`src/rtl/cd_sdpram_fifo.sv`:
```
// cd_sdpram_fifo
// First-word-fall-through FIFO controller for an external cd_sdpram of the
// same A_WIDTH/D_WIDTH. It owns the write/read pointers and the RAM word
// count. A 2-entry output buffer hides the RAM's 1-cycle read latency, so
// the buffer can deliver 1 word per cycle.
//
// Ports
//   clk       : clock, all logic on the rising edge
//   reset_n   : asynchronous active-low reset
//   clr       : synchronous flush, active high
//   in_data   : write word from the producer
//   in_valid  : the producer has a word
//   in_ready  : the FIFO accepts the word this cycle
//   out_data  : head word (buffer entry b0)
//   out_valid : out_data is valid
//   out_ready : the consumer takes the head this cycle
//   count     : committed words held in the RAM (the output buffer is not
//               included); saturates at 2**A_WIDTH
//   ram_cen   : RAM chip enable, active low
//   ram_ra    : RAM read address
//   ram_rd    : RAM read data, valid the cycle after a read is issued
//   ram_wa    : RAM write address
//   ram_wd    : RAM write data (equal to in_data)
//   ram_wen   : RAM write enable, active low
//
// SP_COMPAT=1 is for a RAM built single-port only. In that mode a read is
// never issued in a write cycle, so a write always wins.
module cd_sdpram_fifo #(
  parameter int A_WIDTH   = 8,
  parameter int D_WIDTH   = 8,
  parameter int SP_COMPAT = 0
) (
  input  logic               clk,
  input  logic               reset_n,
  input  logic               clr,
  input  logic [D_WIDTH-1:0] in_data,
  input  logic               in_valid,
  output logic               in_ready,
  output logic [D_WIDTH-1:0] out_data,
  output logic               out_valid,
  input  logic               out_ready,
  output logic [A_WIDTH:0]   count,
  output logic               ram_cen,
  output logic [A_WIDTH-1:0] ram_ra,
  input  logic [D_WIDTH-1:0] ram_rd,
  output logic [A_WIDTH-1:0] ram_wa,
  output logic [D_WIDTH-1:0] ram_wd,
  output logic               ram_wen
);

  localparam logic [A_WIDTH:0] FULL_CNT = (A_WIDTH+1)'(2**A_WIDTH);

  logic [A_WIDTH-1:0] wptr_r;
  logic [A_WIDTH-1:0] rptr_r;
  logic [A_WIDTH:0]   ram_cnt_r;
  logic               rd_pend_r;
  logic [D_WIDTH-1:0] b0_r;
  logic [D_WIDTH-1:0] b1_r;
  logic [1:0]         occ_r;

  logic               push_s;
  logic               pop_s;
  logic               iss_s;
  logic               sp_block_s;
  logic [2:0]         room_s;
  logic [A_WIDTH:0]   ram_cnt_nxt_s;
  logic [D_WIDTH-1:0] b0_nxt_s;
  logic [D_WIDTH-1:0] b1_nxt_s;
  logic [1:0]         occ_nxt_s;

  assign in_ready = (ram_cnt_r != FULL_CNT) && !clr;
  assign push_s   = in_valid && in_ready;
  assign pop_s    = out_valid && out_ready;

  // Count the slots already claimed after this cycle's pop: words held in
  // the buffer plus a read already in flight. Keep at most 2 claimed slots.
  assign room_s     = {1'b0, occ_r} + {2'b00, rd_pend_r} - {2'b00, pop_s};
  assign sp_block_s = (SP_COMPAT != 0) ? push_s : 1'b0;
  assign iss_s      = (ram_cnt_r != '0) && (room_s < 3'd2) && !clr && !sp_block_s;

  assign ram_cnt_nxt_s = ram_cnt_r + {{A_WIDTH{1'b0}}, push_s}
                                   - {{A_WIDTH{1'b0}}, iss_s};

  assign ram_cen = !(push_s || iss_s);
  assign ram_wen = !push_s;
  assign ram_wa  = wptr_r;
  assign ram_ra  = rptr_r;
  assign ram_wd  = in_data;

  assign out_valid = (occ_r != 2'd0);
  assign out_data  = b0_r;
  assign count     = ram_cnt_r;

  // Next output-buffer state. The pop shift is applied first. The returning
  // read word then goes into the lowest slot that is still free.
  always_comb begin
    b0_nxt_s  = b0_r;
    b1_nxt_s  = b1_r;
    occ_nxt_s = occ_r;
    if (pop_s) begin
      b0_nxt_s  = b1_r;
      occ_nxt_s = occ_r - 2'd1;
    end else begin
      occ_nxt_s = occ_r;
    end
    if (rd_pend_r) begin
      if (occ_nxt_s == 2'd0) begin
        b0_nxt_s = ram_rd;
      end else begin
        b1_nxt_s = ram_rd;
      end
      occ_nxt_s = occ_nxt_s + 2'd1;
    end else begin
      b1_nxt_s = b1_nxt_s;
    end
  end

  // Pointer, count, read-in-flight and buffer registers. A flush discards
  // all of this state, including a read that is still in flight.
  always_ff @(posedge clk or negedge reset_n) begin
    if (!reset_n) begin
      wptr_r    <= '0;
      rptr_r    <= '0;
      ram_cnt_r <= '0;
      rd_pend_r <= 1'b0;
      b0_r      <= '0;
      b1_r      <= '0;
      occ_r     <= 2'd0;
    end else if (clr) begin
      wptr_r    <= '0;
      rptr_r    <= '0;
      ram_cnt_r <= '0;
      rd_pend_r <= 1'b0;
      b0_r      <= '0;
      b1_r      <= '0;
      occ_r     <= 2'd0;
    end else begin
      if (push_s) begin
        wptr_r <= wptr_r + {{(A_WIDTH-1){1'b0}}, 1'b1};
      end
      if (iss_s) begin
        rptr_r <= rptr_r + {{(A_WIDTH-1){1'b0}}, 1'b1};
      end
      ram_cnt_r <= ram_cnt_nxt_s;
      rd_pend_r <= iss_s;
      b0_r      <= b0_nxt_s;
      b1_r      <= b1_nxt_s;
      occ_r     <= occ_nxt_s;
    end
  end

endmodule
```
`config.mk`:
```
export PLATFORM = ihp-sg13g2
export DESIGN_NAME = cd_sdpram_fifo
export DESIGN_NICKNAME = d
export VERILOG_FILES = /design/src/rtl/cd_sdpram_fifo.sv
export SDC_FILE = /design/constraint.sdc
export NUM_CORES = 1
export LEC_CHECK = 0
export ABC_AREA = 1
export BUFFER_PORTS_ARGS = -buffer_cell sg13g2_buf_2
export CAP_MARGIN = 5
export CORE_ASPECT_RATIO = 0.5
export CORE_UTILIZATION = 30
export DETAILED_ROUTE_END_ITERATION = 12
export PLACE_DENSITY = 0.62
export SETUP_SLACK_MARGIN = 0.02
export SLEW_MARGIN = 20
export SYNTH_ARGS = -nofsm -noshare
export SYNTH_HDL_FRONTEND = slang
export SYNTH_SLANG_ARGS = --single-unit
```
`constraint.sdc`:
```
create_clock -name clk -period 2.2 [get_ports clk]
set_input_delay 0.44 -clock clk [delete_from_list [all_inputs] [get_ports clk]]
set_output_delay 0.44 -clock clk [all_outputs]
set_load 0.05 [all_outputs]
```
==> results of run 1 <==
==> power breakdown <==
part / switching (W) / total [W] / internal, W
combinational: 0.000559 / 0.000823 / 0.000263
clock: 0.000199 / 0.000506 / 0.000306
sequential: 0.0000914 / 0.00136 / 0.00126
total: 0.000850 / 0.00268 / 0.00183
==> through the flow <==
step	hold slack (ns)	setup WS, ns	area, um2	total power [W]
after floorplan	0.280	0.183	4290	0.00199
after global routing	0.324	0.323	4900	0.00283
after global placement	0.295	0.347	4670	0.00219
after CTS	0.307	0.494	4900	0.00270
after detailed placement	0.296	0.316	4670	0.00219
final	0.304	0.494	4900	0.00268
==> cell families (layout without fill, tap and decap cells) <==
family                    count (synthesis)  count (layout)  synth area share [%]
DFF                                      44              44                  50.2
AOI/OAI and AO/OA                        53              53                  11.3
buffers and inverters                    53             115                  9.76
xor gates and xnor gates                  6               6                  2.03
and+or+nand+nor                         134             134                  26.7
==> final timing paths <==
| check | cells past startpoint | start | to |
|---|---|---|---|
| min in group asynchronous | 1 | reset_n | ram_ra[4] |
| max in group asynchronous | 3 | reset_n | count[4] |
| setup reg to reg | 17 | count[3] | count[8] |
| setup / recovery | 21 | out_ready | ram_ra[7] |
| hold reg to reg | 2 | b1_r[2] | b1_r[2] |
| hold / removal | 2 | b1_r[2] | b1_r[2] |
==> cells in the final DEF, fill, tap and decap left out, types with 15 or more instances in the layout <==
cell type  count
nor3_1        20
inv_1         29
nor2_1        23
nand2_1       47
buf_1         16
buf_2         49
a21oi_1       21
o21ai_1       31
dfrbpq_1      44
nand2_2       15
==> state kept, by name (all words and copies together) (netlist names) <==
register	count
count	9
rd_pend_r	1
out_data	8
ram_wa	8
b1_r	8
ram_ra	8
occ_r	2
==> per-layer routing <==
layer,vias up,global-route usage (%),share of wire [%]
Metal5,-,0,0
Metal4,0,0.133,1.5
Metal3,20,6.46,39
Metal2,834,11.7,59
Metal1,1083,-,-
==> layout make-up <==
class | count | area [um2] | share of cell area, %
flip-flops and latches | 44 | 2160 | 44.0
inverters | 37 | 234 | 4.77
clock inverters | 4 | 21.8 | 0.444
repair buffers | 65 | 561 | 11.4
clock buffers | 9 | 212 | 4.33
multi-input cells | 193 | 1720 | 35.1
==> worst min-delay path: cells and delay by family, from the launching register on <==
| kind | cells | cell delay [ns] |
|---|---|---|
| flip-flops | 1 | 0.17 |
| AO/OA/AOI/OAI | 1 | 0.06 |
| buffers and inverters | 1 | 0.04 |
==> results.md, run 1 <==
* Outcome: complete, no violations
* Setup TNS at 0 ns
* Fmax at 586 MHz
* Setup crit start kind: input pin
* GRT Overall Usage at 4.40%
* Fin. Hold Viols at 0
* Worst-Margin Slew at 0.364 ns
* Clk buf depth at 2
* Number of DRC markers in iteration 0 at 87
* Setup crit end kind: flop
* Synth top area share at 50.2%
* Commonest register cell after synthesis: dfrbpq_1
* First-pass GRT wire length at 12300 um
* Net count, final at 371
* Metal3 wire length at 3010 um
* Routed wl Metal4 at 112 um
* CTS H-tree lvls at 3
* Cells after synthesis at 290
* Sink Count at 44
* Top Family by Delay on Critical Path: simple AND/OR/NAND/NOR gates
* Chip height at 120 um
* Arrival time of the worst setup path at 1.74 ns
* Vias in the first global route at 2029
* Netlist cell types at 27
* Synth warn at 1
* CTS root buf: buf_8
* Layout cell share with drive strength beyond 1 at 26.1%
* Area Overhead vs Synth at 14.2%
* Pins over their fanout limit at 0
* Hold buffers post-CTS at 0
* CTS tree: built
* Core Util, Final at 35.0%
* Starting Density at 30.7%
* Final setup fails at 0
* Vias at 1937
* Hold Crit Class: flop to flop
* CTS Buf Count at 9
* Avg Inst Size Synth at 14.8 um2
* Commonest cells post-synth: 47 x nand2_1, 44 x dfrbpq_1, 31 x o21ai_1, 25 x inv_1, 23 x nor2_1
* PwrDens at 547 mW/mm2
* RSZ-0062 raised after global routing: false
* DP HPWL at 6030 um
* Sequential area share after synthesis at 50.2%
* Buf/Inv on CP at 8
* Leak at 588 nW
* Post-synthesis net count at 311
* Largest net degree at the start of global routing at 9
* Layout filler cell count at 933
* Crit path kind: input pin to flop
* Port buffer count at 49
* RePlAce Congestion at 0.436
* Mean number of vias per cell at 5.50
* Worst skew pair latency at 0.17 ns
* Final WL at 7660 um
* Relative slew slack at 85.5%
* I/O pins at 66
* Critical Path RT at 2.24 ns
* FF-to-FF setup slack at 0.53 ns
* Worst Path Max Fanout at 3
* Non-Filler Instances at 352
* Worst-path clk slew at 0.03 ns
* CP most frequent cell: nand2_1
* Top-count cell post-synth: nand2_1
* Crit-path slowest cell: nor2b_1
* Post-synthesis register bit count at 44
* Total grt overflow at 0
* Metal2 Wirelength at 4540 um
* Std-Cell Rows at 22
* Number of setup buffers added after CTS at 0
* Die Span X at 204 um
* CTS resizes at 0
* Setup Skew at 0.00243 ns
* Worst vdd rail ir drop at 3.55 mV
* Drc violations at 0
* Max Cap Violations at 0
* Critical-path cell list: buf_2 > inv_1 > nand2_1 > nand2_2 > a21oi_1 > nand2_1 > nor2b_1 > nand2_1 > inv_2 > nand2_1 > inv_1 > nand2_1 > inv_2 > nand2_1 > inv_2 > nand2_1 > inv_2 > nand2_2 > inv_1 > nor2_1 > nor3_1
* CORE AREA at 0.0140 mm2
* Slowest stage delay, CP at 0.12 ns
* Die area at 0.0244 mm2
* Cell accounting for the most synthesized area: dfrbpq_1
* Mapped Area at 0.00429 mm2
* Final Max Slew Viols at 0
* Area contributors post-synth: dfrbpq_1 50%, nand2_1 7.9%, o21ai_1 6.5%
* Final ANT Viol Nets at 0
* Initial antenna violation count at 0
* Antenna diodes at 0
* Well Taps at 0
* Inst Count DP at 339
* Avg WL per Cell at 21.8 um
* Pre-antenna DRT Iters at 4
* Final min period at 1.71 ns
* Final Cycle Share at 77.5%
(Power assumes the default switching activity.)
==> inputs of run 2 (changes only) <==
- clock period: 2.2 -> 1.7 ns (I/O delays scaled with it)
==> run 2 against run 1 <==
Effect of this change: sequential share of layout area down 2.6 points; clock power up 38%; first-iteration DRC count up 38%; critical path depth down 4; cell area up 6.9%; via count up 9.6%; wire length up 10%; die area unchanged; clock skew up 0.00063 ns; worst setup slack worse by 0.38 ns; final cell count up 11%; largest power group unchanged; highest routed layer unchanged.
==> results.md, run 2 (same netlist as run 1, synthesis figures left out) <==
* Max Cap Violations at 0
* Worst skew pair latency at 0.17 ns
* Net count, final at 407
* Setup Skew at 0.00306 ns
* WHS at 0.304 ns
* Pins over their fanout limit at 0
* Mean number of vias per cell at 5.43
* RePlAce Congestion at 0.454
* Outcome: complete, no violations
* Final Cycle Share at 93.5%
* Commonest non-fill, non-tap cell in the layout: buf_1
* Antenna diodes at 0
* Worst Path Max Fanout at 5
* Non-Filler Instances at 391
* Setup crit end kind: flop
* CORE AREA at 0.0140 mm2
* Worst-Margin Slew at 0.355 ns
* Setup WS post-layout at 0.110 ns
* Std-Cell Rows at 22
* Final ANT Viol Nets at 0
* Final WL at 8430 um
* Setup crit start kind: flop
* Largest net degree at the start of global routing at 9
* Slowest stage delay, CP at 0.20 ns
* Drc violations at 0
* Die area at 0.0244 mm2
* Fin. Hold Viols at 0
* PwrDens at 698 mW/mm2
* Sink Count at 44
* R2r worst-path depth at 17
* Clk buf depth at 2
* CTS root buf: buf_8
* Vias at 2123
* GRT Overall Usage at 4.61%
* Area Overhead vs Synth at 22.1%
* Well Taps at 0
* Max reg flops at 9
* Final setup fails at 0
* Relative slew slack at 85.8%
* Number of DRC markers in iteration 0 at 120
* Clk pwr share at 19.1%
* Worst-path clk slew at 0.03 ns
* WHS Path Cells at 2
* Avg WL per Cell at 21.6 um
* Layout cell share with drive strength beyond 1 at 28.1%
* Inst Count DP at 348
* Hold Crit Class: flop to flop
* Final Max Slew Viols at 0
* CTS tree: built
* DP HPWL at 6170 um
* Core Util, Final at 37.4%
* Critical-path cell list: nor2_2 > nand2_2 > nor2_2 > nand2_1 > nand2_1 > nor2_2 > nand2_1 > nand2_2 > nor2b_2 > nand2_2 > inv_2 > nand2_2 > o21ai_1 > nand4_1 > nand3_1 > nand2_1 > nor2_1
* Fmax at 629 MHz
* Commonest non-fill, non-tap cells in the layout: 53 x buf_1, 50 x buf_2, 42 x nand2_1
* Final min period at 1.59 ns
* Power Internal at 0.00248 W
* Pre-antenna DRT Iters at 4
* Critical Path RT at 1.75 ns
* DP Worst Slack at 0.0303 ns
* Starting Density at 30.7%
* CTS H-tree lvls at 3
* Crit path kind: flop to flop
* First-pass GRT wire length at 12800 um
* Chip height at 120 um
* Arrival time of the worst setup path at 1.64 ns
* Total grt overflow at 0
* Worst vdd rail ir drop at 5.91 mV
* RSZ-0062 raised after global routing: true
* Switching share of power at 32.3%
* I/O pins at 66
* Die Span X at 204 um
* Initial antenna violation count at 0
* Net Sw Power at 0.00118 W
* CTS Buf Count at 9
* Port buffer count at 49
* Combinational power share at 33.2%
* Vias in the first global route at 2084
* Part of the power in registers at 47.8%
* Crit-path slowest cell: dfrbpq_2
* Leak at 571 nW
run 2: cell count changes in the layout (fill, tap and decap cells not counted):
cell	delta
buf_1	+37
buf_2	+1
buf_4	+1
dfrbpq_1	-8
dfrbpq_2	+8
nand2_1	-5
nand2_2	+5
nor2_1	-2
nor2_2	+2
nor3_1	-1
nor3_2	+1
run 2: through the flow:
stage          total power (W)  setup TNS [ns]  cell area [um2]
3_5_place_dp           0.00287               0             4770
5_1_grt                0.00385          -0.108             5240
2_1_floorplan          0.00259          -0.730             4350
4_1_cts                0.00359               0             5030
3_3_place_gp           0.00287               0             4770
6_report               0.00366               0             5240
run 2: what timing repair did:
action                                  CTS  global route
setup buffers                             0            27
gates resized for setup                   0             4
endpoints found under the hold margin     0             0
hold buffers                              0             0
endpoints found under the setup margin    0             4
run 2: final timing paths:
check / from / endpoint / slack (ns)
setup reg to reg: count[2] / count[7] / 0.11
max in group asynchronous: reset_n / ram_ra[6] / 0.83
hold / removal: b1_r[5] / b1_r[5] / 0.30
hold reg to reg: b1_r[5] / b1_r[5] / 0.30
min in group asynchronous: reset_n / b1_r[1] / 0.42
setup / recovery: count[2] / count[7] / 0.11
run 2: layout make-up:
cell class	instances	area, um2
clock inverters	4	21.8
flip-flops and latches	44	2170
inverters	37	234
fillers	910	8770
repair buffers	101	831
clock buffers	12	234
multi-input cells	193	1750
run 2: power groups by stage:
stage	registers (W)	logic [W]	clock network, W
finish	0.00175	0.00121	0.000699
global route	0.00177	0.00133	0.000761
CTS	0.00177	0.00110	0.000721
detailed placement	0.00178	0.00109	0
global placement	0.00178	0.00109	0
floorplan	0.00199	0.000606	0
run 2: metal layers:
metal	track usage, %	wire [um]
Metal4	0.0190	99
Metal5	0	0
Metal2	11.9	4900
Metal3	7.11	3430
run 2: worst max-delay path, delay by kind of cell, from the launching register on:
| family | cells | cell delay (ns) |
|---|---|---|
| AND/OR/NAND/NOR | 15 | 1.16 |
| flip-flops | 1 | 0.20 |
| AO/OA/AOI/OAI | 1 | 0.08 |
| buffers and inverters | 1 | 0.04 |
==> inputs of run 3 (changes only) <==
- ABC_AREA: 1 -> not set
==> run 3 against run 2 <==
Effect of this change: utilization shrank 1.7 points; critical endpoint is now ram_cen; global-route usage grew 0.089 points; sequential power is essentially flat; non-clock buffer count shrank 26.
==> results.md, run 3 <==
* Setup TNS at 0 ns
* CTS root buf: buf_8
* Synth top area share at 49.5%
* Setup crit start kind: flop
* Hold buffers post-CTS at 0
* Worst-path clk slew at 0.03 ns
* Switching share of power at 30.8%
* Net count, final at 358
* Relative slew slack at 82.5%
* Total grt overflow at 0
* Chip height at 120 um
* Clk pwr share at 18.0%
* Hold Crit Class: flop to flop
* Net Sw Power at 0.00112 W
* Pre-antenna DRT Iters at 4
* Starting Density at 30.8%
* RePlAce Congestion at 0.455
* Largest net degree at the start of global routing at 9
* Vias in the first global route at 2100
* Final WL at 8390 um
* Cells after synthesis at 269
* Final setup fails at 0
* Layout filler cell count at 927
* Layout cell share with drive strength beyond 1 at 19.2%
* Commonest non-fill, non-tap cell in the layout: buf_2
* Sink Count at 44
* Initial antenna violation count at 0
* Die Span X at 205 um
* Commonest cells post-synth: 44 x dfrbpq_1, 42 x nor2_1, 31 x nand2_1, 15 x buf_1, 14 x a21oi_1
* Max Cap Violations at 0
* Post-synthesis register bit count at 44
* CTS resizes at 0
* Buf/Inv on CP at 1
* DP HPWL at 6400 um
* I/O pins at 66
* Power Internal at 0.00252 W
* Area Overhead vs Synth at 15.9%
* Cell accounting for the most synthesized area: dfrbpq_1
* Fmax at 662 MHz
* Crit path kind: flop to primary output
* Area contributors post-synth: dfrbpq_1 49%, nor2_1 7.0%, nand2_1 5.2%
* Fin. Hold Viols at 0
* FF/Latch Area at 0.00216 mm2
* Port buffer count at 49
* Max reg flops at 9
* Critical-path cell list: nor4_2 > nand3_1 > and2_1 > nor2_1 > buf_2
* Crit-path slowest cell: dfrbpq_1
* Netlist cell types at 28
* Number of DRC markers in iteration 0 at 105
* CTS Buf Count at 9
* Synth warn at 1
* Critical Path RT at 1.36 ns
* Final min period at 1.51 ns
* WHS at 0.297 ns
* Antenna diodes at 0
* PwrDens at 720 mW/mm2
* Post-synthesis net count at 290
* Final Cycle Share at 88.8%
* Worst Path Max Fanout at 7
* DP Worst Slack at 0.233 ns
* Pins over their fanout limit at 0
* Final ANT Viol Nets at 0
* Mapped Area at 0.00436 mm2
* Top Family by Delay on Critical Path: simple AND/OR/NAND/NOR gates
* Combinational power share at 33.0%
* Part of the power in registers at 49.0%
* GRT Overall Usage at 4.70%
* CTS tree: built
* Worst vdd rail ir drop at 14.0 mV
* Outcome: complete, no violations
* Worst skew pair latency at 0.17 ns
* CTS H-tree lvls at 3
* Arrival time of the worst setup path at 1.17 ns
* Footprint of the multi-input gates at 0.00198 mm2
* Setup WS post-layout at 0.190 ns
* Setup crit end kind: primary output
* CORE AREA at 0.0141 mm2
* Mean number of vias per cell at 5.84
* Clk buf depth at 2
* Die area at 0.0247 mm2
* Slowest stage delay, CP at 0.24 ns
* Well Taps at 0
* RSZ-0062 raised after global routing: false
* Setup Skew at 0.00164 ns
* Drc violations at 0
* Vias at 1981
* Number of setup buffers added after CTS at 0
* Commonest register cell after synthesis: dfrbpq_1
* Leak at 588 nW
* Sequential area share after synthesis at 49.5%
* Top-count cell post-synth: dfrbpq_1
* Commonest non-fill, non-tap cells in the layout: 53 x buf_2, 44 x dfrbpq_1, 42 x nor2_1
* Worst-Margin Slew at 0.439 ns
* Final Max Slew Viols at 0
* Avg WL per Cell at 24.8 um
* First-pass GRT wire length at 13200 um
* Std-Cell Rows at 22
* Avg Inst Size Synth at 16.2 um2
==> run 3: power groups by stage <==
stage | Combinational (W) | Sequential [W] | Clock (W)
after floorplan | 0.000683 | 0.00204 | 0
after global placement | 0.00120 | 0.00179 | 0
after detailed placement | 0.00120 | 0.00179 | 0
after CTS | 0.00120 | 0.00178 | 0.000678
after global routing | 0.00131 | 0.00181 | 0.000714
final | 0.00120 | 0.00178 | 0.000657
==> run 3: kinds of logic (layout without fill, tap and decap cells) <==
kind of cell / Yosys count / count (layout) / synth area share [%]
muxes: 11 / 11 / 4.58
and+or+nand+nor: 134 / 134 / 26.0
AOI/OAI and AO/OA: 33 / 33 / 7.37
buffers and inverters: 26 / 96 / 5.62
DFF: 44 / 44 / 49.5
xor gates and xnor gates: 21 / 21 / 6.99
==> run 3: final timing paths <==
check	start	endpoint	slack, ns	cells after the start
worst max-delay path	count[3]	ram_cen	0.19	5
worst min-delay path	b1_r[3]	b1_r[3]	0.30	2
worst max register to register	occ_r[0]	count[6]	0.31	7
worst min register to register	b1_r[3]	b1_r[3]	0.30	2
max in group asynchronous	reset_n	b1_r[1]	0.92	3
min in group asynchronous	reset_n	out_data[7]	0.40	1
==> run 3: worst reg2reg max path, stage by stage (launching register included) <==
cell	delay [ns]
dfrbpq_1	0.23
a21o_1	0.14
a221oi_1	0.21
buf_1	0.17
and4_1	0.23
nand3b_1	0.11
a21o_1	0.14
o21ai_1	0.04
==> run 3: final cells by class <==
cell class | instances | area share (%)
Clock buffer | 9 | 4.20
Clock inverter | 4 | 0.431
Inverter | 8 | 0.862
Multi-Input combinational cell | 199 | 39.2
Sequential cell | 44 | 42.7
Timing Repair Buffer | 75 | 12.7
==> run 3: metrics by stage <==
stage	util [%]	total power, W	area [um2]	cells
floorplan	-	0.00272	4360	269
global placement	33.9	0.00299	4800	326
detailed placement	33.9	0.00299	4800	326
CTS	35.6	0.00366	5030	339
global route	35.8	0.00383	5050	339
finish	35.8	0.00364	5050	339
==> run 3: layer usage <==
| metal | routed length [um] | GRT usage, % | share of wire (%) | vias to the layer above |
|---|---|---|---|---|
| Metal5 | 0 | 0 | 0 | - |
| Metal1 | - | - | - | 1079 |
| Metal4 | 141 | 0.0188 | 1.7 | 0 |
| Metal2 | 4730 | 12.0 | 56 | 879 |
| Metal3 | 3520 | 7.34 | 42 | 23 |
